This run uses the IHP SG13G2 PDK with a modified .lib file. The gates' delay, capacitance and power values were changed, so the results differ from those of the original IHP SG13G2. The other PDK files (.lef, .gds, wire RC) are unchanged.

$ cat config.mk
export PLATFORM = ihp-sg13g2
export DESIGN_NAME = uart_rx_ovs
export DESIGN_NICKNAME = d
export VERILOG_FILES = /design/src/rtl/uart_rx_ovs.sv
export SDC_FILE = /design/constraint.sdc
export NUM_CORES = 1
export LEC_CHECK = 0
export ABC_AREA = 1
export BUFFER_PORTS_ARGS = -buffer_cell sg13g2_buf_1
export CAP_MARGIN = 20
export CORE_AREA = 18 18 131 134
export CTS_CLUSTER_DIAMETER = 30
export CTS_CLUSTER_SIZE = 7
export DETAILED_ROUTE_END_ITERATION = 10
export DIE_AREA = 0 0 149 152
export LIB_FILES = /design/modified/sg13g2_stdcell_typ_1p20V_25C.lib
export PLACE_DENSITY_LB_ADDON = 0.3
export RECOVER_POWER = 100
export SYNTH_ARGS = -nofsm -noshare
export SYNTH_HDL_FRONTEND = slang
export SYNTH_SLANG_ARGS = --single-unit
$ cat constraint.sdc
create_clock -name clk -period 1.1 [get_ports clk]
set_clock_uncertainty 0.05 [all_clocks]
set_input_delay 0.165 -clock clk [delete_from_list [all_inputs] [get_ports clk]]
set_output_delay 0.165 -clock clk [all_outputs]
set_load 0.02 [all_outputs]
$ cat src/rtl/uart_rx_ovs.sv
// UART receiver with input synchroniser, OVS-times oversampling and 3-sample majority vote,
// runtime baud divisor, optional parity, 1 or 2 stop bits and a valid/ready output buffer.
module uart_rx_ovs #(
    parameter int unsigned DLEN = 8,
    parameter int unsigned OVS  = 16,
    parameter int unsigned DIVW = 16,
    parameter int unsigned SYNC = 2
) (
    input  logic            clk,
    input  logic            rstn,
    input  logic            i_rxs,
    input  logic [DIVW-1:0] i_div,
    input  logic            i_par_en,
    input  logic            i_par_odd,
    input  logic            i_stop2,
    output logic            o_rvalid,
    input  logic            i_rready,
    output logic [DLEN-1:0] o_rdata,
    output logic            o_perr,
    output logic            o_ferr,
    output logic            o_brk,
    output logic            o_ovr
);

    localparam int unsigned OSW = $clog2(OVS);
    localparam int unsigned BCW = $clog2(DLEN + 1);
    localparam logic [OSW-1:0] OS_S0   = OSW'(OVS / 2 - 1);
    localparam logic [OSW-1:0] OS_S1   = OSW'(OVS / 2);
    localparam logic [OSW-1:0] OS_VOTE = OSW'(OVS / 2 + 1);
    localparam logic [OSW-1:0] OS_END  = OSW'(OVS - 1);
    localparam logic [BCW-1:0] BC_LAST = BCW'(DLEN);

    typedef enum logic [2:0] {
        S_IDLE,
        S_START,
        S_DATA,
        S_PARITY,
        S_STOP1,
        S_STOP2,
        S_BRKWAIT
    } state_t;

    logic [SYNC-1:0] sync_q;
    logic            rxs;

    state_t          state_q;
    logic [DIVW-1:0] div_ct_q;
    logic [DIVW-1:0] div_l_q;
    logic [OSW-1:0]  os_ct_q;
    logic [BCW-1:0]  bit_ct_q;
    logic [DLEN-1:0] shreg_q;
    logic [1:0]      smp_q;
    logic            par_en_l_q;
    logic            par_odd_l_q;
    logic            stop2_l_q;
    logic            par_v_q;
    logic            perr_q;

    logic            counting;
    logic            tick;
    logic            at_vote;
    logic            at_end;
    logic            vote;
    logic            done_d;
    logic            ferr_d;
    logic            brk_d;

    logic            rvalid_q;
    logic [DLEN-1:0] rdata_q;
    logic            perr_o_q;
    logic            ferr_q;
    logic            brk_q;
    logic            ovr_q;

    always_ff @(posedge clk or negedge rstn) begin
        if (!rstn) begin
            sync_q <= '1;
        end else begin
            sync_q <= {sync_q[SYNC-2:0], i_rxs};
        end
    end

    assign rxs = sync_q[SYNC-1];

    assign counting = (state_q != S_IDLE) && (state_q != S_BRKWAIT);
    assign tick     = counting && (div_ct_q == div_l_q);
    assign at_vote  = tick && (os_ct_q == OS_VOTE);
    assign at_end   = tick && (os_ct_q == OS_END);
    assign vote     = (smp_q[0] & smp_q[1]) | (smp_q[0] & rxs) | (smp_q[1] & rxs);

    // Completion fires on the last stop vote tick, not at the end of the stop bit.
    always_comb begin
        done_d = 1'b0;
        ferr_d = 1'b0;
        brk_d  = 1'b0;
        if (at_vote) begin
            case (state_q)
                S_STOP1: begin
                    if (!stop2_l_q || !vote) begin
                        done_d = 1'b1;
                        ferr_d = !vote;
                        brk_d  = (shreg_q == '0) && !(par_en_l_q && par_v_q) && !vote;
                    end
                end
                S_STOP2: begin
                    done_d = 1'b1;
                    ferr_d = !vote;
                end
                default: ;
            endcase
        end
    end

    always_ff @(posedge clk or negedge rstn) begin
        if (!rstn) begin
            state_q     <= S_IDLE;
            div_ct_q    <= '0;
            div_l_q     <= '0;
            os_ct_q     <= '0;
            bit_ct_q    <= '0;
            shreg_q     <= '0;
            smp_q       <= '0;
            par_en_l_q  <= 1'b0;
            par_odd_l_q <= 1'b0;
            stop2_l_q   <= 1'b0;
            par_v_q     <= 1'b0;
            perr_q      <= 1'b0;
        end else begin
            if (!counting) begin
                div_ct_q <= '0;
                os_ct_q  <= '0;
            end else if (tick) begin
                div_ct_q <= '0;
                os_ct_q  <= (os_ct_q == OS_END) ? '0 : os_ct_q + 1'b1;
            end else begin
                div_ct_q <= div_ct_q + 1'b1;
            end

            if (tick && (os_ct_q == OS_S0)) smp_q[0] <= rxs;
            if (tick && (os_ct_q == OS_S1)) smp_q[1] <= rxs;

            case (state_q)
                S_IDLE: begin
                    if (!rxs) begin
                        state_q     <= S_START;
                        div_l_q     <= i_div;
                        par_en_l_q  <= i_par_en;
                        par_odd_l_q <= i_par_odd;
                        stop2_l_q   <= i_stop2;
                        bit_ct_q    <= '0;
                        par_v_q     <= 1'b0;
                        perr_q      <= 1'b0;
                    end
                end
                S_START: begin
                    if (at_vote && vote) state_q <= S_IDLE;
                    else if (at_end)     state_q <= S_DATA;
                end
                S_DATA: begin
                    if (at_vote) begin
                        shreg_q  <= {vote, shreg_q[DLEN-1:1]};
                        bit_ct_q <= bit_ct_q + 1'b1;
                    end
                    if (at_end && (bit_ct_q == BC_LAST)) begin
                        state_q <= par_en_l_q ? S_PARITY : S_STOP1;
                    end
                end
                S_PARITY: begin
                    if (at_vote) begin
                        par_v_q <= vote;
                        perr_q  <= vote != (^shreg_q ^ par_odd_l_q);
                    end
                    if (at_end) state_q <= S_STOP1;
                end
                S_STOP1: begin
                    if (at_vote) begin
                        if (!(stop2_l_q && vote)) state_q <= vote ? S_IDLE : S_BRKWAIT;
                    end else if (at_end) begin
                        state_q <= S_STOP2;
                    end
                end
                S_STOP2: begin
                    if (at_vote) state_q <= vote ? S_IDLE : S_BRKWAIT;
                end
                S_BRKWAIT: begin
                    if (rxs) state_q <= S_IDLE;
                end
                default: state_q <= S_IDLE;
            endcase
        end
    end

    // A completion coinciding with i_rready replaces the consumed frame without overrun.
    always_ff @(posedge clk or negedge rstn) begin
        if (!rstn) begin
            rvalid_q <= 1'b0;
            rdata_q  <= '0;
            perr_o_q <= 1'b0;
            ferr_q   <= 1'b0;
            brk_q    <= 1'b0;
            ovr_q    <= 1'b0;
        end else begin
            ovr_q <= 1'b0;
            if (done_d) begin
                if (!rvalid_q || i_rready) begin
                    rvalid_q <= 1'b1;
                    rdata_q  <= shreg_q;
                    perr_o_q <= par_en_l_q && perr_q;
                    ferr_q   <= ferr_d;
                    brk_q    <= brk_d;
                end else begin
                    ovr_q <= 1'b1;
                end
            end else if (i_rready) begin
                rvalid_q <= 1'b0;
            end
        end
    end

    assign o_rvalid = rvalid_q;
    assign o_rdata  = rdata_q;
    assign o_perr   = perr_o_q;
    assign o_ferr   = ferr_q;
    assign o_brk    = brk_q;
    assign o_ovr    = ovr_q;

endmodule
$ cat ihp-sg13g2_excerpts/config.mk
# Some lines of ihp-sg13g2/config.mk
# The design's config.mk overrides what is set with ?=.
export DONT_USE_CELLS += \
sg13g2_lgcp_1 \
sg13g2_sighold \
sg13g2_slgcp_1 \
sg13g2_dfrbp_2
export IO_PLACER_V ?= Metal2
export IO_PLACER_H ?= Metal3
export CORE_MARGIN ?= 17.5
export PLACE_DENSITY ?= 0.65
export MIN_ROUTING_LAYER    ?= Metal2
export MAX_ROUTING_LAYER    ?= Metal5
$ cat ihp-sg13g2_excerpts/tech.lef
# Some lines of ihp-sg13g2/lef/sg13g2_tech.lef
LAYER Metal1
  TYPE ROUTING ;
  DIRECTION HORIZONTAL ;
  PITCH 0.42 ;
  WIDTH 0.16 ;
END Metal1
LAYER Metal2
  TYPE ROUTING ;
  DIRECTION VERTICAL ;
  PITCH 0.48 ;
  WIDTH 0.20 ;
END Metal2
LAYER Metal3
  TYPE ROUTING ;
  DIRECTION HORIZONTAL ;
  PITCH 0.42 ;
  WIDTH 0.20 ;
END Metal3
LAYER Metal4
  TYPE ROUTING ;
  DIRECTION VERTICAL ;
  PITCH 0.48 ;
  WIDTH 0.20 ;
END Metal4
LAYER Metal5
  TYPE ROUTING ;
  DIRECTION HORIZONTAL ;
  PITCH 0.42 ;
  WIDTH 0.20 ;
END Metal5
# Some lines of ihp-sg13g2/lef/sg13g2_stdcell.lef
SITE CoreSite
  CLASS CORE ;
  SIZE 0.48 BY 3.78 ;
END CoreSite
$ cat ihp-sg13g2_excerpts/setRC.tcl
# Some lines of ihp-sg13g2/setRC.tcl
# kohm/um and pF/um, for estimates until the routed wires are extracted.
set_layer_rc -layer Metal2 -resistance 2.53519E-03 -capacitance 1.69121E-04
set_layer_rc -layer Metal3 -resistance 1.54329E-03 -capacitance 1.82832E-04
set_layer_rc -layer Metal4 -resistance 6.31424E-04 -capacitance 1.66454E-04
set_layer_rc -layer Metal5 -resistance 6.84051E-04 -capacitance 8.57431E-05
set_wire_rc -signal -resistance 2.07259E-03 -capacitance 1.73072E-04
set_wire_rc -clock -resistance 2.48603E-03 -capacitance 1.44812E-04
$ cat ihp-sg13g2_excerpts/modified/cells.lib
/* modified .lib: these are not the original PDK's values */
/* Excerpt of the modified library that the flow read. It holds, for a selection of cell families,
   the type with the most instances after synthesis (run 1). It also covers part of the worst setup
   path after synthesis (run 1). Some of that path's arcs have their delay table, with only the
   index points near the path's slews and loads. Where several tables fit an arc's edges, the
   slowest sets its delay; tables that set no delay on this path are left out. Further tables are
   examples, with their first few index points only. Everything else is left out. */
/* /design/modified/sg13g2_stdcell_typ_1p20V_25C.lib (modified) */
library (sg13g2_stdcell_typ_1p20V_25C) {
  delay_model : table_lookup;
  capacitive_load_unit (1,pf);
  leakage_power_unit : "1pW";
  time_unit : "1ns";
  voltage_unit : "1V";
  nom_voltage : 1.2;
  power_lut_template (POWER_7x7ds1) {
    variable_1 : input_transition_time;
    variable_2 : total_output_net_capacitance;
  }
  lu_table_template (TIMING_DELAY_7x7ds1) {
    variable_1 : input_net_transition;
    variable_2 : total_output_net_capacitance;
  }
  power_lut_template (passive_POWER_7x1ds1) {
    variable_1 : input_transition_time;
  }
  cell (sg13g2_a21oi_1) {
    area : 9.072;
    cell_leakage_power : 236.967;
    pin (Y) {
      direction : "output";
      function : "!((A1*A2)+B1)";
    }
    pin (A1) {
      direction : "input";
      capacitance : 0.00220016;
      rise_capacitance : 0.00217972;
      fall_capacitance : 0.0022206;
    }
    pin (A2) {
      direction : "input";
      capacitance : 0.00222613;
      rise_capacitance : 0.00225995;
      fall_capacitance : 0.00219231;
    }
    pin (B1) {
      direction : "input";
      capacitance : 0.00210115;
      rise_capacitance : 0.00215262;
      fall_capacitance : 0.00204969;
    }
  }
  cell (sg13g2_a21oi_2) {
    area : 14.5152;
    pin (Y) {
      direction : "output";
      function : "!((A1*A2)+B1)";
      timing () {
        related_pin : "B1";
        timing_sense : negative_unate;
        timing_type : combinational;
        when : "(A1 * !A2)";
        cell_rise (TIMING_DELAY_7x7ds1) {
          index_1 ("0.0186, 0.0966, 0.174");
          index_2 ("0.001, 0.0468");
          values ( \
            "0.0233155, 0.102775", \
            "0.0383115, 0.123212", \
            "0.047078, 0.142874" \
          );
        }
      }
    }
    pin (A1) {
      direction : "input";
      capacitance : 0.00424352;
      rise_capacitance : 0.00420342;
      fall_capacitance : 0.00428361;
    }
    pin (A2) {
      direction : "input";
      capacitance : 0.0044386;
      rise_capacitance : 0.00450509;
      fall_capacitance : 0.00437212;
    }
    pin (B1) {
      direction : "input";
      capacitance : 0.00411728;
      rise_capacitance : 0.0042206;
      fall_capacitance : 0.00401395;
    }
  }
  cell (sg13g2_and2_1) {
    area : 9.072;
    cell_leakage_power : 221.552;
    pin (X) {
      direction : "output";
      function : "(A*B)";
      timing () {
        related_pin : "A";
        timing_sense : positive_unate;
        timing_type : combinational;
        cell_rise (TIMING_DELAY_7x7ds1) {
          index_1 ("0.0186, 0.0966");
          index_2 ("0.001, 0.0234");
          values ( \
            "0.0570158, 0.116171", \
            "0.084699, 0.144691" \
          );
        }
      }
    }
    pin (A) {
      direction : "input";
      capacitance : 0.00279682;
      rise_capacitance : 0.00279881;
      fall_capacitance : 0.00279481;
    }
    pin (B) {
      direction : "input";
      capacitance : 0.00278973;
      rise_capacitance : 0.00284845;
      fall_capacitance : 0.00273101;
    }
  }
  cell (sg13g2_buf_1) {
    area : 7.2576;
    cell_leakage_power : 287.927;
    pin (X) {
      direction : "output";
      function : "A";
    }
    pin (A) {
      direction : "input";
      capacitance : 0.00194652;
      rise_capacitance : 0.00197175;
      fall_capacitance : 0.00192128;
    }
  }
  cell (sg13g2_buf_8) {
    area : 23.5872;
    pin (X) {
      direction : "output";
      function : "A";
      timing () {
        related_pin : "A";
        timing_sense : positive_unate;
        timing_type : combinational;
        cell_rise (TIMING_DELAY_7x7ds1) {
          index_1 ("0.0186, 0.0966");
          index_2 ("0.001, 0.1872");
          values ( \
            "0.0508421, 0.117127", \
            "0.0852474, 0.152602" \
          );
        }
      }
    }
    pin (A) {
      direction : "input";
      capacitance : 0.00736657;
      rise_capacitance : 0.00748961;
      fall_capacitance : 0.00724354;
    }
  }
  cell (sg13g2_dfrbpq_1) {
    area : 48.9888;
    cell_leakage_power : 990.401;
    pin (Q) {
      direction : "output";
      function : "IQ";
      timing () {
        related_pin : "CLK";
        timing_sense : non_unate;
        timing_type : rising_edge;
        cell_rise (TIMING_DELAY_7x7ds1) {
          index_1 ("0.0186, 0.0966");
          index_2 ("0.0234, 0.039");
          values ( \
            "0.126287, 0.150977", \
            "0.14803, 0.172786" \
          );
        }
      }
    }
    pin (CLK) {
      direction : "input";
      capacitance : 0.00279738;
      rise_capacitance : 0.00299904;
      fall_capacitance : 0.0025621;
      internal_power () {
        rise_power (passive_POWER_7x1ds1) {
          index_1 ("0.0186, 0.0966");
          values ( \
            "0.010384, 0.0100209" \
          );
        }
      }
    }
    pin (D) {
      direction : "input";
      capacitance : 0.00143382;
      rise_capacitance : 0.00142363;
      fall_capacitance : 0.00144402;
    }
    pin (RESET_B) {
      direction : "input";
      capacitance : 0.00513753;
      rise_capacitance : 0.00514756;
      fall_capacitance : 0.00512916;
    }
    ff (IQ,IQN) {
      clear : "RESET_B'";
      clocked_on : "CLK";
      next_state : "D";
    }
  }
  cell (sg13g2_inv_1) {
    area : 5.4432;
    cell_leakage_power : 77.4939;
    pin (Y) {
      direction : "output";
      function : "!(A)";
      timing () {
        related_pin : "A";
        timing_sense : negative_unate;
        timing_type : combinational;
        cell_fall (TIMING_DELAY_7x7ds1) {
          index_1 ("0.0186, 0.0966");
          index_2 ("0.001, 0.0234, 0.039");
          values ( \
            "0.0139187, 0.0505037, 0.0746256", \
            "0.0277789, 0.082495, 0.108837" \
          );
        }
      }
      internal_power () {
        related_pin : "A";
        rise_power (POWER_7x7ds1) {
          index_1 ("0.0186, 0.0966, 0.174");
          index_2 ("0.001, 0.0234, 0.039");
          values ( \
            "0.00176131, 0.00226493, 0.00225801", \
            "0.00176079, 0.00198459, 0.00207351", \
            "0.00197362, 0.00191997, 0.00197369" \
          );
        }
      }
    }
    pin (A) {
      direction : "input";
      capacitance : 0.00272408;
      rise_capacitance : 0.00277324;
      fall_capacitance : 0.00267492;
    }
  }
  cell (sg13g2_mux2_1) {
    area : 18.144;
    cell_leakage_power : 480.361;
    pin (X) {
      direction : "output";
      function : "(!S*A0)+(S*A1)";
      timing () {
        related_pin : "A0";
        timing_sense : positive_unate;
        timing_type : combinational;
        cell_rise (TIMING_DELAY_7x7ds1) {
          index_1 ("0.0186, 0.0966, 0.174");
          index_2 ("0.001, 0.0234, 0.039");
          values ( \
            "0.0521009, 0.0986729, 0.127947", \
            "0.0755211, 0.122313, 0.15165", \
            "0.0914583, 0.138839, 0.16827" \
          );
        }
      }
    }
    pin (A0) {
      direction : "input";
      capacitance : 0.00297519;
      rise_capacitance : 0.00302062;
      fall_capacitance : 0.00292975;
    }
    pin (A1) {
      direction : "input";
      capacitance : 0.00308653;
      rise_capacitance : 0.00313178;
      fall_capacitance : 0.00304128;
    }
    pin (S) {
      direction : "input";
      capacitance : 0.00540383;
      rise_capacitance : 0.00545335;
      fall_capacitance : 0.00535431;
    }
  }
  cell (sg13g2_nand2_1) {
    area : 7.2576;
    cell_leakage_power : 189.302;
    pin (Y) {
      direction : "output";
      function : "!(A*B)";
    }
    pin (A) {
      direction : "input";
      capacitance : 0.00291479;
      rise_capacitance : 0.00295692;
      fall_capacitance : 0.00287266;
    }
    pin (B) {
      direction : "input";
      capacitance : 0.0030079;
      rise_capacitance : 0.00312699;
      fall_capacitance : 0.0028888;
    }
  }
  cell (sg13g2_nand3_1) {
    area : 9.072;
    pin (Y) {
      direction : "output";
      function : "!(A*B*C)";
      timing () {
        related_pin : "A";
        timing_sense : negative_unate;
        timing_type : combinational;
        cell_rise (TIMING_DELAY_7x7ds1) {
          index_1 ("0.0186, 0.0966");
          index_2 ("0.001, 0.0234");
          values ( \
            "0.0240815, 0.084024", \
            "0.0463365, 0.124426" \
          );
        }
      }
    }
    pin (A) {
      direction : "input";
      capacitance : 0.00290857;
      rise_capacitance : 0.0029449;
      fall_capacitance : 0.00287224;
    }
    pin (B) {
      direction : "input";
      capacitance : 0.00303958;
      rise_capacitance : 0.00314606;
      fall_capacitance : 0.00293311;
    }
    pin (C) {
      direction : "input";
      capacitance : 0.00300896;
      rise_capacitance : 0.00313125;
      fall_capacitance : 0.00288667;
    }
  }
  cell (sg13g2_nor2_1) {
    area : 7.2576;
    cell_leakage_power : 124.385;
    pin (Y) {
      direction : "output";
      function : "!(A+B)";
      internal_power () {
        related_pin : "B";
        rise_power (POWER_7x7ds1) {
          index_1 ("0.0186, 0.0966, 0.174");
          index_2 ("0.001, 0.0234");
          values ( \
            "0.00302731, 0.00359354", \
            "0.00291426, 0.00325026", \
            "0.00312309, 0.00322028" \
          );
        }
      }
    }
    pin (A) {
      direction : "input";
      capacitance : 0.00255417;
      rise_capacitance : 0.00253023;
      fall_capacitance : 0.00257811;
    }
    pin (B) {
      direction : "input";
      capacitance : 0.00245201;
      rise_capacitance : 0.00251393;
      fall_capacitance : 0.00239009;
    }
  }
  cell (sg13g2_nor2b_1) {
    area : 9.072;
    pin (Y) {
      direction : "output";
      function : "!(A+!B_N)";
      timing () {
        related_pin : "A";
        timing_sense : negative_unate;
        timing_type : combinational;
        cell_fall (TIMING_DELAY_7x7ds1) {
          index_1 ("0.0186, 0.0966, 0.174");
          index_2 ("0.001, 0.0234");
          values ( \
            "0.0129003, 0.0434904", \
            "0.0254167, 0.0706749", \
            "0.032144, 0.0909485" \
          );
        }
      }
    }
    pin (A) {
      direction : "input";
      capacitance : 0.00245572;
      rise_capacitance : 0.0025178;
      fall_capacitance : 0.00239365;
    }
    pin (B_N) {
      direction : "input";
      capacitance : 0.00190338;
      rise_capacitance : 0.00192875;
      fall_capacitance : 0.00187802;
    }
  }
  cell (sg13g2_o21ai_1) {
    area : 9.072;
    cell_leakage_power : 329.264;
    pin (Y) {
      direction : "output";
      function : "!((A1+A2)*B1)";
      timing () {
        related_pin : "A1";
        timing_sense : negative_unate;
        timing_type : combinational;
        cell_rise (TIMING_DELAY_7x7ds1) {
          index_1 ("0.0186, 0.0966, 0.174");
          index_2 ("0.001, 0.0234, 0.039");
          values ( \
            "0.051468, 0.172193, 0.254858", \
            "0.0734182, 0.197145, 0.280027", \
            "0.0876907, 0.218499, 0.301685" \
          );
        }
      }
    }
    pin (A1) {
      direction : "input";
      capacitance : 0.00357384;
      rise_capacitance : 0.00367203;
      fall_capacitance : 0.00347566;
    }
    pin (A2) {
      direction : "input";
      capacitance : 0.00354104;
      rise_capacitance : 0.00373919;
      fall_capacitance : 0.00334288;
    }
    pin (B1) {
      direction : "input";
      capacitance : 0.00340221;
      rise_capacitance : 0.0034976;
      fall_capacitance : 0.00330682;
    }
  }
  cell (sg13g2_or3_1) {
    area : 12.7008;
    cell_leakage_power : 158.5;
    pin (X) {
      direction : "output";
      function : "(A+B+C)";
      timing () {
        related_pin : "A";
        timing_sense : positive_unate;
        timing_type : combinational;
        cell_rise (TIMING_DELAY_7x7ds1) {
          index_1 ("0.0186, 0.0966, 0.174");
          index_2 ("0.001, 0.0234, 0.039");
          values ( \
            "0.0671387, 0.137485, 0.182943", \
            "0.10966, 0.180416, 0.225833", \
            "0.138569, 0.210461, 0.255838" \
          );
        }
      }
    }
    pin (A) {
      direction : "input";
      capacitance : 0.00241263;
      rise_capacitance : 0.00242247;
      fall_capacitance : 0.0024028;
    }
    pin (B) {
      direction : "input";
      capacitance : 0.0023507;
      rise_capacitance : 0.00238487;
      fall_capacitance : 0.00231652;
    }
    pin (C) {
      direction : "input";
      capacitance : 0.00223486;
      rise_capacitance : 0.00232443;
      fall_capacitance : 0.00214531;
    }
  }
  cell (sg13g2_xnor2_1) {
    area : 14.5152;
    cell_leakage_power : 259.04;
    pin (Y) {
      direction : "output";
      function : "!(A^B)";
      timing () {
        related_pin : "A";
        timing_sense : non_unate;
        timing_type : combinational;
        cell_rise (TIMING_DELAY_7x7ds1) {
          index_1 ("0.0186, 0.0966");
          index_2 ("0.001, 0.0234");
          values ( \
            "0.0527642, 0.180823", \
            "0.0794797, 0.212026" \
          );
        }
      }
    }
    pin (A) {
      direction : "input";
      capacitance : 0.0062964;
      rise_capacitance : 0.00633358;
      fall_capacitance : 0.00625923;
    }
    pin (B) {
      direction : "input";
      capacitance : 0.00569891;
      rise_capacitance : 0.00572276;
      fall_capacitance : 0.00567505;
    }
  }
}
# results with the modified .lib
; ---- Word level (Yosys, flattened, before mapping)
; Cells that the tools add are included.
[totals]
output_inout_bits = 13
elab_cells = 129
ff_bits = 73
[classes]
n_reduce_logical = 33
muxes = 40
add_sub_neg = 3
n_bitwise = 7
eq_ne = 26
[ops]
columns = op, n
row1 = 3-bit 2-to-1 mux, 12
row2 = 16-bit 2-to-1 mux, 2
row3 = 3-bit case mux with 7 select lines, 1
row4 = 4-bit 2-to-1 mux, 5
row5 = 16-bit by 1-bit adder with 16-bit output (second input constant), 1
row6 = 16-bit equality test, 1
row7 = 4-bit equality test (second input constant), 4
row8 = 1-bit 2-to-1 mux, 15
row9 = 2-bit inequality test (second input constant), 7
row10 = 1-bit logical AND, 13
row11 = 3-bit inequality test (second input constant), 4
row12 = 3-bit equality test (second input constant), 3
row13 = 4-bit by 1-bit adder with 4-bit output (second input constant), 2
row14 = 8-bit zero test, 1
row15 = 1-bit case mux with 2 select lines, 4
row16 = 4-bit case mux with 2 select lines, 1
row17 = 2-bit AND reduction, 4
row18 = 8-bit AND reduction, 1
row19 = 8-bit parity, 1
row20 = 3-bit by 2-bit equality test with 1-bit output (second input constant), 2
row21 = 3-bit AND reduction, 2
row22 = 2-bit nonzero test, 3
row23 = 4-bit by 3-bit equality test with 1-bit output (second input constant), 1
row24 = 1-bit zero test, 4
row25 = 10 further kinds, 15

; ---- Longest topological paths before layout
; Gate-level depths: netlist (run 1).
[logic_depth]
depth_word = 10
depth_mapped = 16
ltp_nobuf = 16

; ---- Worst setup path before layout (run 1)
; Ideal clock, no wire load.
[synth_path]
path_kind = flip-flop to flip-flop
start = reg state_q[0]
end = reg rdata_q[0], in the netlist o_rdata[0]
arrival_time_ns = 0.793
required_time_ns = 0.985
path_slack_ns = 0.192
synth_period_minus_slack_ns = 0.908
path_stages_with_launch = 14
setup_time_ns = 0.065
path_cell_list = dfrbpq_1 > inv_4 > nand3_1 > nand2_2 > nor3_2 > inv_1 > nor4_2 > inv_2 > nor3_2 > nor2b_2 > buf_8 > nor2b_1 > a21oi_2 > inv_2
[synth_via]
elab_chain_len = 6
word_cells_on_any_way = 10
cone_classes = eq/ne (3) / mux (2) / reduce/logical (5)
[synth_rtl]
columns = element, line
row1 = start: declaration, 46  ; state_t state_q;
row2 = start signal: assignment, 165  ; state_q <= par_en_l_q ? S_PARITY : S_STOP1;
row3 = start signal: assignment, 177  ; if (!(stop2_l_q && vote)) state_q <= vote ? S_IDLE : S_BRKWAIT;
row4 = start signal: assignment, 183  ; if (at_vote) state_q <= vote ? S_IDLE : S_BRKWAIT;
row5 = 3-bit inequality test / 3-bit nonzero test (equally long branches), 85  ; assign counting = (state_q != S_IDLE) && (state_q != S_BRKWAIT);
row6 = 1-bit logical AND, 85
row7 = 1-bit logical AND, 86  ; assign tick = counting && (div_ct_q == div_l_q);
row8 = 1-bit logical AND, 87  ; assign at_vote = tick && (os_ct_q == OS_VOTE);
row9 = 1-bit 2-to-1 mux (*), 96  ; if (at_vote) begin
row10 = 2-bit AND reduction (no line) (*), --
row11 = end signal: assignment, 207  ; rdata_q <= shreg_q;
row12 = end: declaration, 69  ; logic [DLEN-1:0] rdata_q;
; Every way passes the cells marked *; elsewhere a longest branch is shown, timed or not.
; A chain may end at the register's enable or synchronous reset.

; ---- Worst setup path after layout (run 1)
[layout_path]
start = reg div_ct_q[4]
end = reg brk_q, in the netlist o_brk
[layout_via]
elab_chain_len = 5
word_cells_on_any_way = 6
cone_classes = eq/ne (1) / mux (2) / reduce/logical (3)
[layout_rtl]
columns = element, line
row1 = start: declaration, 47  ; logic [DIVW-1:0] div_ct_q;
row2 = start signal: assignment, 136  ; div_ct_q <= div_ct_q + 1'b1;
row3 = 16-bit equality test (*), 86
row4 = 1-bit logical AND (*), 86
row5 = 1-bit logical AND (*), 87
row6 = 1-bit 2-to-1 mux, 96
row7 = 2-bit AND reduction (no line), --
row8 = end signal: assignment, 210  ; brk_q <= brk_d;
row9 = end: declaration, 72  ; logic brk_q;
; Marked as above.

; ---- The excerpt's cells in the synthesized netlist (run 1)
[synth_cell_usage]
columns = cell_type, n, area_um2
row1 = nor2_1, 92, 667.7
row2 = inv_1, 75, 408.2
row3 = dfrbpq_1, 73, 3576.2
row4 = nor2b_1, 37, 335.7
row5 = a21oi_1, 32, 290.3
row6 = nand2_1, 14, 101.6
row7 = mux2_1, 12, 217.7
row8 = a21oi_2, 9, 130.6
row9 = xnor2_1, 7, 101.6
row10 = buf_1, 4, 29.0
row11 = o21ai_1, 3, 27.2
row12 = buf_8, 2, 47.2
row13 = and2_1, 2, 18.1
row14 = or3_1, 1, 12.7
row15 = nand3_1, 1, 9.1
row16 = other types (15), 86, 899.8
row17 = total, 450, 6872.8

; ---- Cell delays on the worst setup path before layout (run 1)
; Ideal clock, no wire load.
[synth_launch]
path_kind = flip-flop to flip-flop
launch_clock_arrival_ns = 0.0000
[synth_arcs]
columns = cell_type, pins, edges, input_slew_ns, fanout, load_pF, arc_delay_ns
row1 = dfrbpq_1, CLK->Q, rise->rise, 0.0000, 7, 0.0289, 0.1298
row2 = inv_4, A->Y, rise->fall, 0.0713, 4, 0.0102, 0.0241
row3 = nand3_1, A->Y, fall->rise, 0.0161, 2, 0.0079, 0.0417
row4 = nand2_2, A->Y, rise->fall, 0.0505, 5, 0.0145, 0.0643
row5 = nor3_2, A->Y, fall->rise, 0.0559, 3, 0.0082, 0.0672
row6 = inv_1, A->Y, rise->fall, 0.0529, 1, 0.0049, 0.0278
row7 = nor4_2, A->Y, fall->rise, 0.0196, 6, 0.0170, 0.1227
row8 = inv_2, A->Y, rise->fall, 0.1193, 3, 0.0114, 0.0402
row9 = nor3_2, C->Y, fall->rise, 0.0282, 3, 0.0076, 0.0467
row10 = nor2b_2, B_N->Y, rise->rise, 0.0500, 4, 0.0200, 0.0886
row11 = buf_8, A->X, rise->rise, 0.0590, 10, 0.0249, 0.0772
row12 = nor2b_1, A->Y, rise->fall, 0.0252, 1, 0.0040, 0.0182
row13 = a21oi_2, B1->Y, fall->rise, 0.0162, 1, 0.0055, 0.0306
row14 = inv_2, A->Y, rise->fall, 0.0287, 1, 0.0014, 0.0140
[synth_capture]
arrival_time_ns = 0.7931
required_time_ns = 0.9855
path_slack_ns = 0.1923

# results with the modified .lib
==> qor.yml, run 1 <==
slew_headroom: 0.918
dieArea_um2: 22600
crit_chain: "inv_2 -> nor2_1 -> a21oi_2 -> inv_2 -> nor2_2 -> nand2_2 -> nor3_2 -> inv_2 -> nor4_2 -> inv_2 -> nor3_2 -> nor2b_2 -> buf_8 -> nor2b_1 -> a21oi_2 -> inv_2"
synth_seq_area_share: 0.520
synth_area_leaders: "dfrbpq_1, nor2_1, inv_1, nor2b_1, a21oi_1"
hold_viol: 0
detail_route.first_pass.iterations: 4
cap_violations: 0
cp-start-kind: "flip-flop"
syn_to_final_growth_pct: 21.0
ant_nets: 0
wl_um: 11400
grt_max_degree: 17
fp-row-count: 30
drive_above_1_share: 0.149
cts_tree: "done"
clock_sinks: 73
cp_num_buf_inv: 6
metal4_length_um: 298
ys.flop_type: "dfrbpq_1"
hpwl_um: 8350
r2r_start: "div_ct_q[4]"
port_buffers: 35
grt_pass1_vias: 3165
slew_violations: 0
die_x_um: 149
start_util: 0.540
cts-htree-levels: 4
clk_path_buf_depth: 2
nWellTaps: 0
final_nets: 588
peakVddDrop_v: 0.0119
ys_ff_latch: 73
drt-initial-drc-count: 233
syn_nets: 473
layout.cells.non_filler: 570
worstPathArrival_ps: 1200
rsz0062_at_grt: "yes"
synth_cell_types: 30
r2r_cells: 16
synthDominantAreaCellType: "dfrbpq_1"
path_class: "flip-flop to flip-flop"
fmax_mhz: 968
wl_metal2_um: 6250
synth_area_um2: 6870
numCtsBuffers: 17
drc: 0
die_h_um: 152
r2r-end: "o_brk"
violations: "fanout limit"
synthCells: 450
fillers: 629
crit_required_ps: 1270
drv_fanout: 1
status: "complete, but fails checks"
crit_family: "simple AND/OR/NAND/NOR gates"
worstPathMaxFanout: 7
ios: 36
worst_pin_slew_ps: 206
min_path_type: "input pin to asynchronous set/reset pin"
crit_path_end_kind: "flip-flop"
rrSetupSlack_ps: 70
p_leak_uw: 0.574
core_um2: 12700
route.vias.total: 3124
overflow: 0
setup_violations: 0
wl_per_cell_um: 20.0
viasPerCell: 5.48
synth.top_cell.area_share: 0.520
dp_cells: 511
antenna_found_initial: 0
critPathMaxStageDelay_ps: 140
path_clk_slew_ps: 30
setup_tns_ps: 0
fin_crit_ps: 1030
ys.warnings.count: 1
clock_latency_ps: 290
metal3_length_um: 4850
gp_congestion: 0.471
power-per-cell-area_nw_per_um2: 983
period_share: 0.939
antennaDiodeCount: 0
crit_top_cell: "inv_2"
root_buffer: "buf_4"
grt_usage: 0.0715
syn_avg_cell_area_um2: 15.3
grt_pass1_wl_um: 18800
cpMaxStageDelayCell: "nor2b_2"
[cells in the final DEF, fill, tap and decap left out, drive strengths merged, types with 3 or more instances in the layout]
cell,n
inv,100
buf,99
nor2,95
dfrbpq,73
a21oi,41
nor2b,38
nor3,30
dlygate4sd3,21
nand2,16
nor4,13
mux2,12
a21o,9
xnor2,7
a22oi,5
o21ai,3
[worst reg2reg max path, stage by stage, from the launching register on]
cell      delay (ps)
dfrbpq_1         100
inv_2             30
nor2_1            20
a21oi_2           40
inv_2             20
nor2_2            30
nand2_2           50
nor3_2            70
inv_2             30
nor4_2           100
inv_2             40
nor3_2            70
nor2b_2          140
buf_8            100
nor2b_1           20
a21oi_2           30
inv_2             20
[timing repair]
item / CTS / global route
setup endpoints to repair: 0 / 16
setup buffers: 0 / 14
endpoints found under the hold margin: 22 / 0
resized for setup: 0 / 34
hold buffers: 21 / 0
[layer usage]
metal   up-vias  share of wire  track usage
Metal1     1703              -            -
Metal2     1361           0.55        0.182
Metal3       60           0.43        0.111
Metal4        0          0.026            0
Metal5        -              0            0
[synthesized netlist by cell type, types with 3 or more instances]
master,instances
nor4_2,3
inv_1,75
nor2_1,92
o21ai_1,3
a22oi_1,5
xnor2_1,7
nor2b_1,37
mux2_1,12
nor2_2,3
a21oi_1,32
nand2_1,14
nor3_1,28
buf_1,4
dfrbpq_1,73
inv_2,15
inv_4,3
nor4_1,10
a21o_1,9
a21oi_2,9
[sequential cells by signal, indices dropped and copies added, names as in the netlist, 3 cells and up]
signal	count
div_l_q	16
os_ct_q	4
bit_ct_q	4
state_q	3
shreg_q	8
o_rdata	8
div_ct_q	16
[logic make-up (layout without fill, tap and decap cells)]
kind of cell,after synthesis,count (layout),synth area share
flops,73,73,0.520
compound gates,58,58,0.0897
mux,12,12,0.0317
buf+inv,100,220,0.0924
simple gates,198,198,0.247
xor+xnor,9,9,0.0190
[per-stage QoR]
step                power (uW)  setup WS [ps]  hold WS (ps)  area (um^2)   util
floorplan                 5590            192          53.4         6870      -
global placement          5970           67.9          54.3         7300  0.573
detailed placement        6020           21.8          53.8         7300  0.573
CTS                       8050           6.47          58.5         8070  0.633
global route              8580          -15.9          57.4         8320  0.653
finish                    8180           66.8          54.4         8320  0.653
[cell type report]
| type | instances | area (um^2) | area share |
|---|---|---|---|
| multi-input combinational | 277 | 2740 | 0.329 |
| clock buffer | 17 | 392 | 0.0471 |
| clock inverter | 7 | 38.1 | 0.00458 |
| timing repair buffer | 103 | 1010 | 0.121 |
| inverter | 93 | 561 | 0.0674 |
| sequential | 73 | 3590 | 0.431 |
[worst max path at each step]
| stage | from | endpoint | slack (ps) | cells past startpoint |
|---|---|---|---|---|
| after floorplan | state_q[0] | o_rdata[0] | 190 | 13 |
| after global placement | state_q[0] | o_perr | 70 | 13 |
| after detailed placement | state_q[0] | o_brk | 20 | 13 |
| after CTS | state_q[0] | o_brk | 6 | 13 |
| after global routing | div_ct_q[5] | o_perr | -20 | 16 |
| final | div_ct_q[4] | o_brk | 70 | 16 |
[power breakdown]
part	switching, uW	total, uW	internal [uW]
Sequential	256	4330	4070
Clock	692	1960	1260
Combinational	856	1890	1040
Total	1800	8180	6370
Note: power is estimated with default switching activity, not from simulation.
==> run 2, diff against run 1 <==
Settings changed: RECOVER_POWER 100 to unset.
# results with the modified .lib
==> qor.yml, run 2 (synthesis results as in run 1) <==
route.vias.total: 3105
overflow: 0
detail_route.first_pass.iterations: 4
sw_frac_of_total: 0.221
min_path_type: "input pin to asynchronous set/reset pin"
grt_usage: 0.0715
fin_crit_ps: 1030
grt_pass1_wl_um: 18800
fmax_mhz: 970
drt-initial-drc-count: 223
setup_violations: 0
path_clk_slew_ps: 30
ant_nets: 0
hpwl_um: 8350
fin_hold_ws_ps: 58.3
grt_pass1_vias: 3165
core_um2: 12700
drive_above_1_share: 0.160
p_int_uw: 6380
worst_pin_slew_ps: 180
final_common_cell: "nor2_1"
clock_latency_ps: 290
slew_headroom: 0.928
numCtsBuffers: 17
final_cell_mix: "nor2_1, inv_1, buf_1, dfrbpq_1, nor2b_1"
status: "complete, but fails checks"
clk_path_buf_depth: 2
seq_area_um2: 3590
power-per-cell-area_nw_per_um2: 982
seqPwrFrac: 0.529
slew_violations: 0
violations: "fanout limit"
worstPathMaxFanout: 7
hold_viol: 0
peakVddDrop_v: 0.0119
wl_per_cell_um: 20.0
rsz0062_at_grt: "yes"
dieArea_um2: 22600
viasPerCell: 5.45
final_nets: 588
gp_congestion: 0.471
cts-htree-levels: 4
worstPathArrival_ps: 1200
fin_ws_ps: 69.2
drc: 0
setup_tns_ps: 0
clock_sinks: 73
dp_cells: 511
ios: 36
die_x_um: 149
clockPowerShare: 0.239
top_usage_layer: "Metal2"
pre_cts_ws_ps: 21.8
syn_to_final_growth_pct: 21.2
port_buffers: 35
antennaDiodeCount: 0
power.switching_uw: 1800
period_share: 0.937
grt_max_degree: 17
crit_path_end_kind: "flip-flop"
fp-row-count: 30
root_buffer: "buf_4"
layout.cells.non_filler: 570
path_class: "flip-flop to flip-flop"
wl_um: 11400
cp-start-kind: "flip-flop"
grtUsagemetal3: 0.111
drv_fanout: 1
nWellTaps: 0
cap_violations: 0
multi_input_area_um2: 2740
p_leak_uw: 0.574
crit_required_ps: 1270
rrSetupSlack_ps: 70
comb_power_share: 0.232
die_h_um: 152
fillers: 627
gr-usage-metal2: 0.182
top_regs: "div_ct_q (16), div_l_q (16)"
start_util: 0.540
final_util: 0.654
grt.metal4_usage: 0
antenna_found_initial: 0
cts_tree: "done"
==> run 2: path summary, 6_finish.rpt <==
path / from / end / cells past startpoint
worst max-delay path: div_ct_q[4] / o_perr / 16
worst min-delay path: rstn / sync_q[0] / 1
worst max register to register: div_ct_q[4] / o_perr / 16
worst min register to register: sync_q[0] / sync_q[1] / 0
max in group asynchronous: rstn / par_odd_l_q / 3
min in group clk: sync_q[0] / sync_q[1] / 0
==> run 2: per-stage QoR <==
step | area (um^2) | total power (uW)
2_1_floorplan | 6870 | 5590
3_3_place_gp | 7300 | 5970
3_5_place_dp | 7300 | 6020
4_1_cts | 8070 | 8050
5_1_grt | 8330 | 8580
6_report | 8330 | 8180
==> run 2: critical path, stage by stage (launching register included) <==
cell and delay (ps):
dfrbpq_1 100, inv_2 30, nor2_1 20, a21oi_2 40, inv_2 20, nor2_2 30
nand2_2 50, nor3_2 70, inv_2 30, nor4_2 100, inv_2 30, nor3_2 70
nor2b_2 140, buf_8 100, nor2b_1 20, a21oi_1 30, inv_1 20
==> run 2: per-layer routing <==
| layer | vias to the layer above | wire, um |
|---|---|---|
| Metal5 | - | 0 |
| Metal4 | 0 | 285 |
| Metal3 | 59 | 4800 |
| Metal2 | 1343 | 6310 |
| Metal1 | 1703 | - |
==> run 2: final cells by class <==
type | instances | share of cell area
Timing Repair Buffer | 103 | 0.122
Clock inverter | 7 | 0.00458
Multi-Input combinational cell | 277 | 0.329
Sequential cell | 73 | 0.431
Inverter | 93 | 0.0673
Clock buffer | 17 | 0.0471
==> run 2: power by group through the flow <==
| stage | logic [uW] | clock network, uW | registers (uW) |
|---|---|---|---|
| finish | 1900 | 1960 | 4330 |
| floorplan | 1330 | 0 | 4260 |
| global route | 2100 | 2100 | 4370 |
| global placement | 1650 | 0 | 4330 |
| detailed placement | 1680 | 0 | 4340 |
| CTS | 1740 | 1990 | 4320 |
==> run 2: what timing repair did <==
| item | in CTS | in global routing |
|---|---|---|
| hold buffers | 21 | 0 |
| endpoints found under the setup margin | 0 | 16 |
| resized for setup | 0 | 34 |
| endpoints found under the hold margin | 22 | 0 |
| setup buffers | 0 | 14 |
==> run 3, diff against run 2 <==
==> constraint.sdc (replaced) <==
create_clock -name clk -period 1.1 [get_ports clk]
set_clock_uncertainty 0.05 [all_clocks]
set_input_delay 0 -clock clk [delete_from_list [all_inputs] [get_ports clk]]
set_output_delay 0 -clock clk [all_outputs]
set_load 0.02 [all_outputs]
# results with the modified .lib
==> qor.yml, run 3 (synthesis results as in run 1) <==
status: "complete, but fails checks"
violations: "fanout limit"
worst_pin_slew_ps: 185
startpoint: "div_ct_q[12]"
fp-row-count: 30
crit_path_end_kind: "flip-flop"
die_x_um: 149
drc: 0
core_um2: 12700
fin_ws_ps: 70.2
period_share: 0.936
antennaDiodeCount: 0
nWellTaps: 0
start_util: 0.540
grt_max_degree: 17
hold_viol: 0
cap_violations: 0
p_total_uw: 8160
path_clk_slew_ps: 30
layout.cells.non_filler: 570
fmax_mhz: 971
wl_per_cell_um: 19.8
worstPathMaxFanout: 7
multi_input_area_um2: 2730
peakVddDrop_v: 0.00874
fillers: 619
drive_above_1_share: 0.158
p_leak_uw: 0.581
top_regs: "div_ct_q (16), div_l_q (16)"
cts-htree-levels: 4
wl_um: 11300
grt_pass1_vias: 3165
setup_violations: 0
cp-start-kind: "flip-flop"
min_path_type: "flip-flop to flip-flop"
r2r_start: "div_ct_q[12]"
final_cell_mix: "nor2_1, inv_1, buf_1, dfrbpq_1, nor2b_1"
pre_cts_ws_ps: 21.7
detail_route.first_pass.iterations: 4
viasPerCell: 5.47
root_buffer: "buf_4"
drt-initial-drc-count: 175
slew_violations: 0
crit_required_ps: 1270
grt_usage: 0.0704
dp_cells: 511
grt_pass1_wl_um: 18500
cts_tree: "done"
fin_crit_ps: 1030
slew_headroom: 0.926
final_common_cell: "nor2_1"
drv_fanout: 1
gp_congestion: 0.471
seq_area_um2: 3590
hpwl_um: 8300
hold_path_startpoint: "sync_q[0]"
die_h_um: 152
syn_to_final_growth_pct: 21.2
clk_path_buf_depth: 2
ant_nets: 0
final_nets: 588
port_buffers: 35
path_class: "flip-flop to flip-flop"
numCtsBuffers: 17
worstPathArrival_ps: 1200
clock_sinks: 73
power-per-cell-area_nw_per_um2: 980
route.vias.total: 3116
clock_latency_ps: 280
overflow: 0
dieArea_um2: 22600
antenna_found_initial: 0
ios: 36
==> run 3: changes by cell type in the layout (fill, tap and decap cells not counted) <==
cell           delta
nand2_2           -1
buf_1             +1
dfrbpq_2          +5
nand2_1           +1
nor2b_1           +1
dlygate4sd3_1     +1
nor2_1            +1
inv_2             -1
buf_2             -2
nor2b_2           -1
dfrbpq_1          -5
inv_1             +1
nor2_2            -1
==> run 3: repair_timing <==
action,4_1_cts,5_1_grt
hold endpoints to repair,33,0
setup buffers,0,13
gates resized for setup,0,35
setup endpoints to repair,0,16
hold buffers,22,0
==> run 3: path summary, 6_finish.rpt <==
check | to | slack (ps) | cells past startpoint
worst max-delay path | o_perr | 70 | 15
worst min-delay path | sync_q[1] | 60 | 0
worst max register to register | o_perr | 70 | 15
worst min register to register | sync_q[1] | 60 | 0
max in group asynchronous | o_ovr | 440 | 4
min in group asynchronous | sync_q[0] | 200 | 2
==> run 3: critical path: stages, from the launching register on <==
cell	delay [ps]
dfrbpq_1	120
inv_1	40
nor2b_1	30
nor2_1	20
nor2_2	30
nand2_1	50
nor3_2	70
inv_2	30
nor4_2	100
inv_2	40
nor3_2	70
nor2b_2	140
buf_8	100
nor2b_1	20
a21oi_1	30
inv_1	20
==> run 3: final cells by class <==
| class | count | area share |
|---|---|---|
| sequential | 73 | 0.431 |
| multi-input combinational | 277 | 0.327 |
| timing repair buffer | 103 | 0.123 |
| inverter | 93 | 0.0671 |
| clock inverter | 7 | 0.00457 |
| clock buffer | 17 | 0.0470 |
==> run 3: routing by layer <==
layer / routed length (um) / part of all wire / vias up / track usage
Metal5: 0 / 0 / - / 0
Metal4: 378 / 0.033 / 0 / 0
Metal3: 4750 / 0.42 / 67 / 0.108
Metal2: 6150 / 0.55 / 1343 / 0.180
Metal1: - / - / 1706 / -
==> run 3: through the flow <==
| stage | util | TNS [ps] | area [um^2] | hold slack, ps |
|---|---|---|---|---|
| finish | 0.654 | 0 | 8330 | 58.4 |
| global route | 0.654 | -92.4 | 8330 | 55.3 |
| CTS | 0.634 | 0 | 8080 | 58.8 |
| detailed placement | 0.573 | 0 | 7290 | 30.6 |
| global placement | 0.573 | 0 | 7290 | 30.1 |
| floorplan | - | 0 | 6870 | -19.3 |
==> run 3: power breakdown <==
group / total [uW] / internal [uW] / switching (uW)
Combinational: 1880 / 1040 / 847
Sequential: 4330 / 4080 / 249
Clock: 1950 / 1260 / 684
Total: 8160 / 6380 / 1780
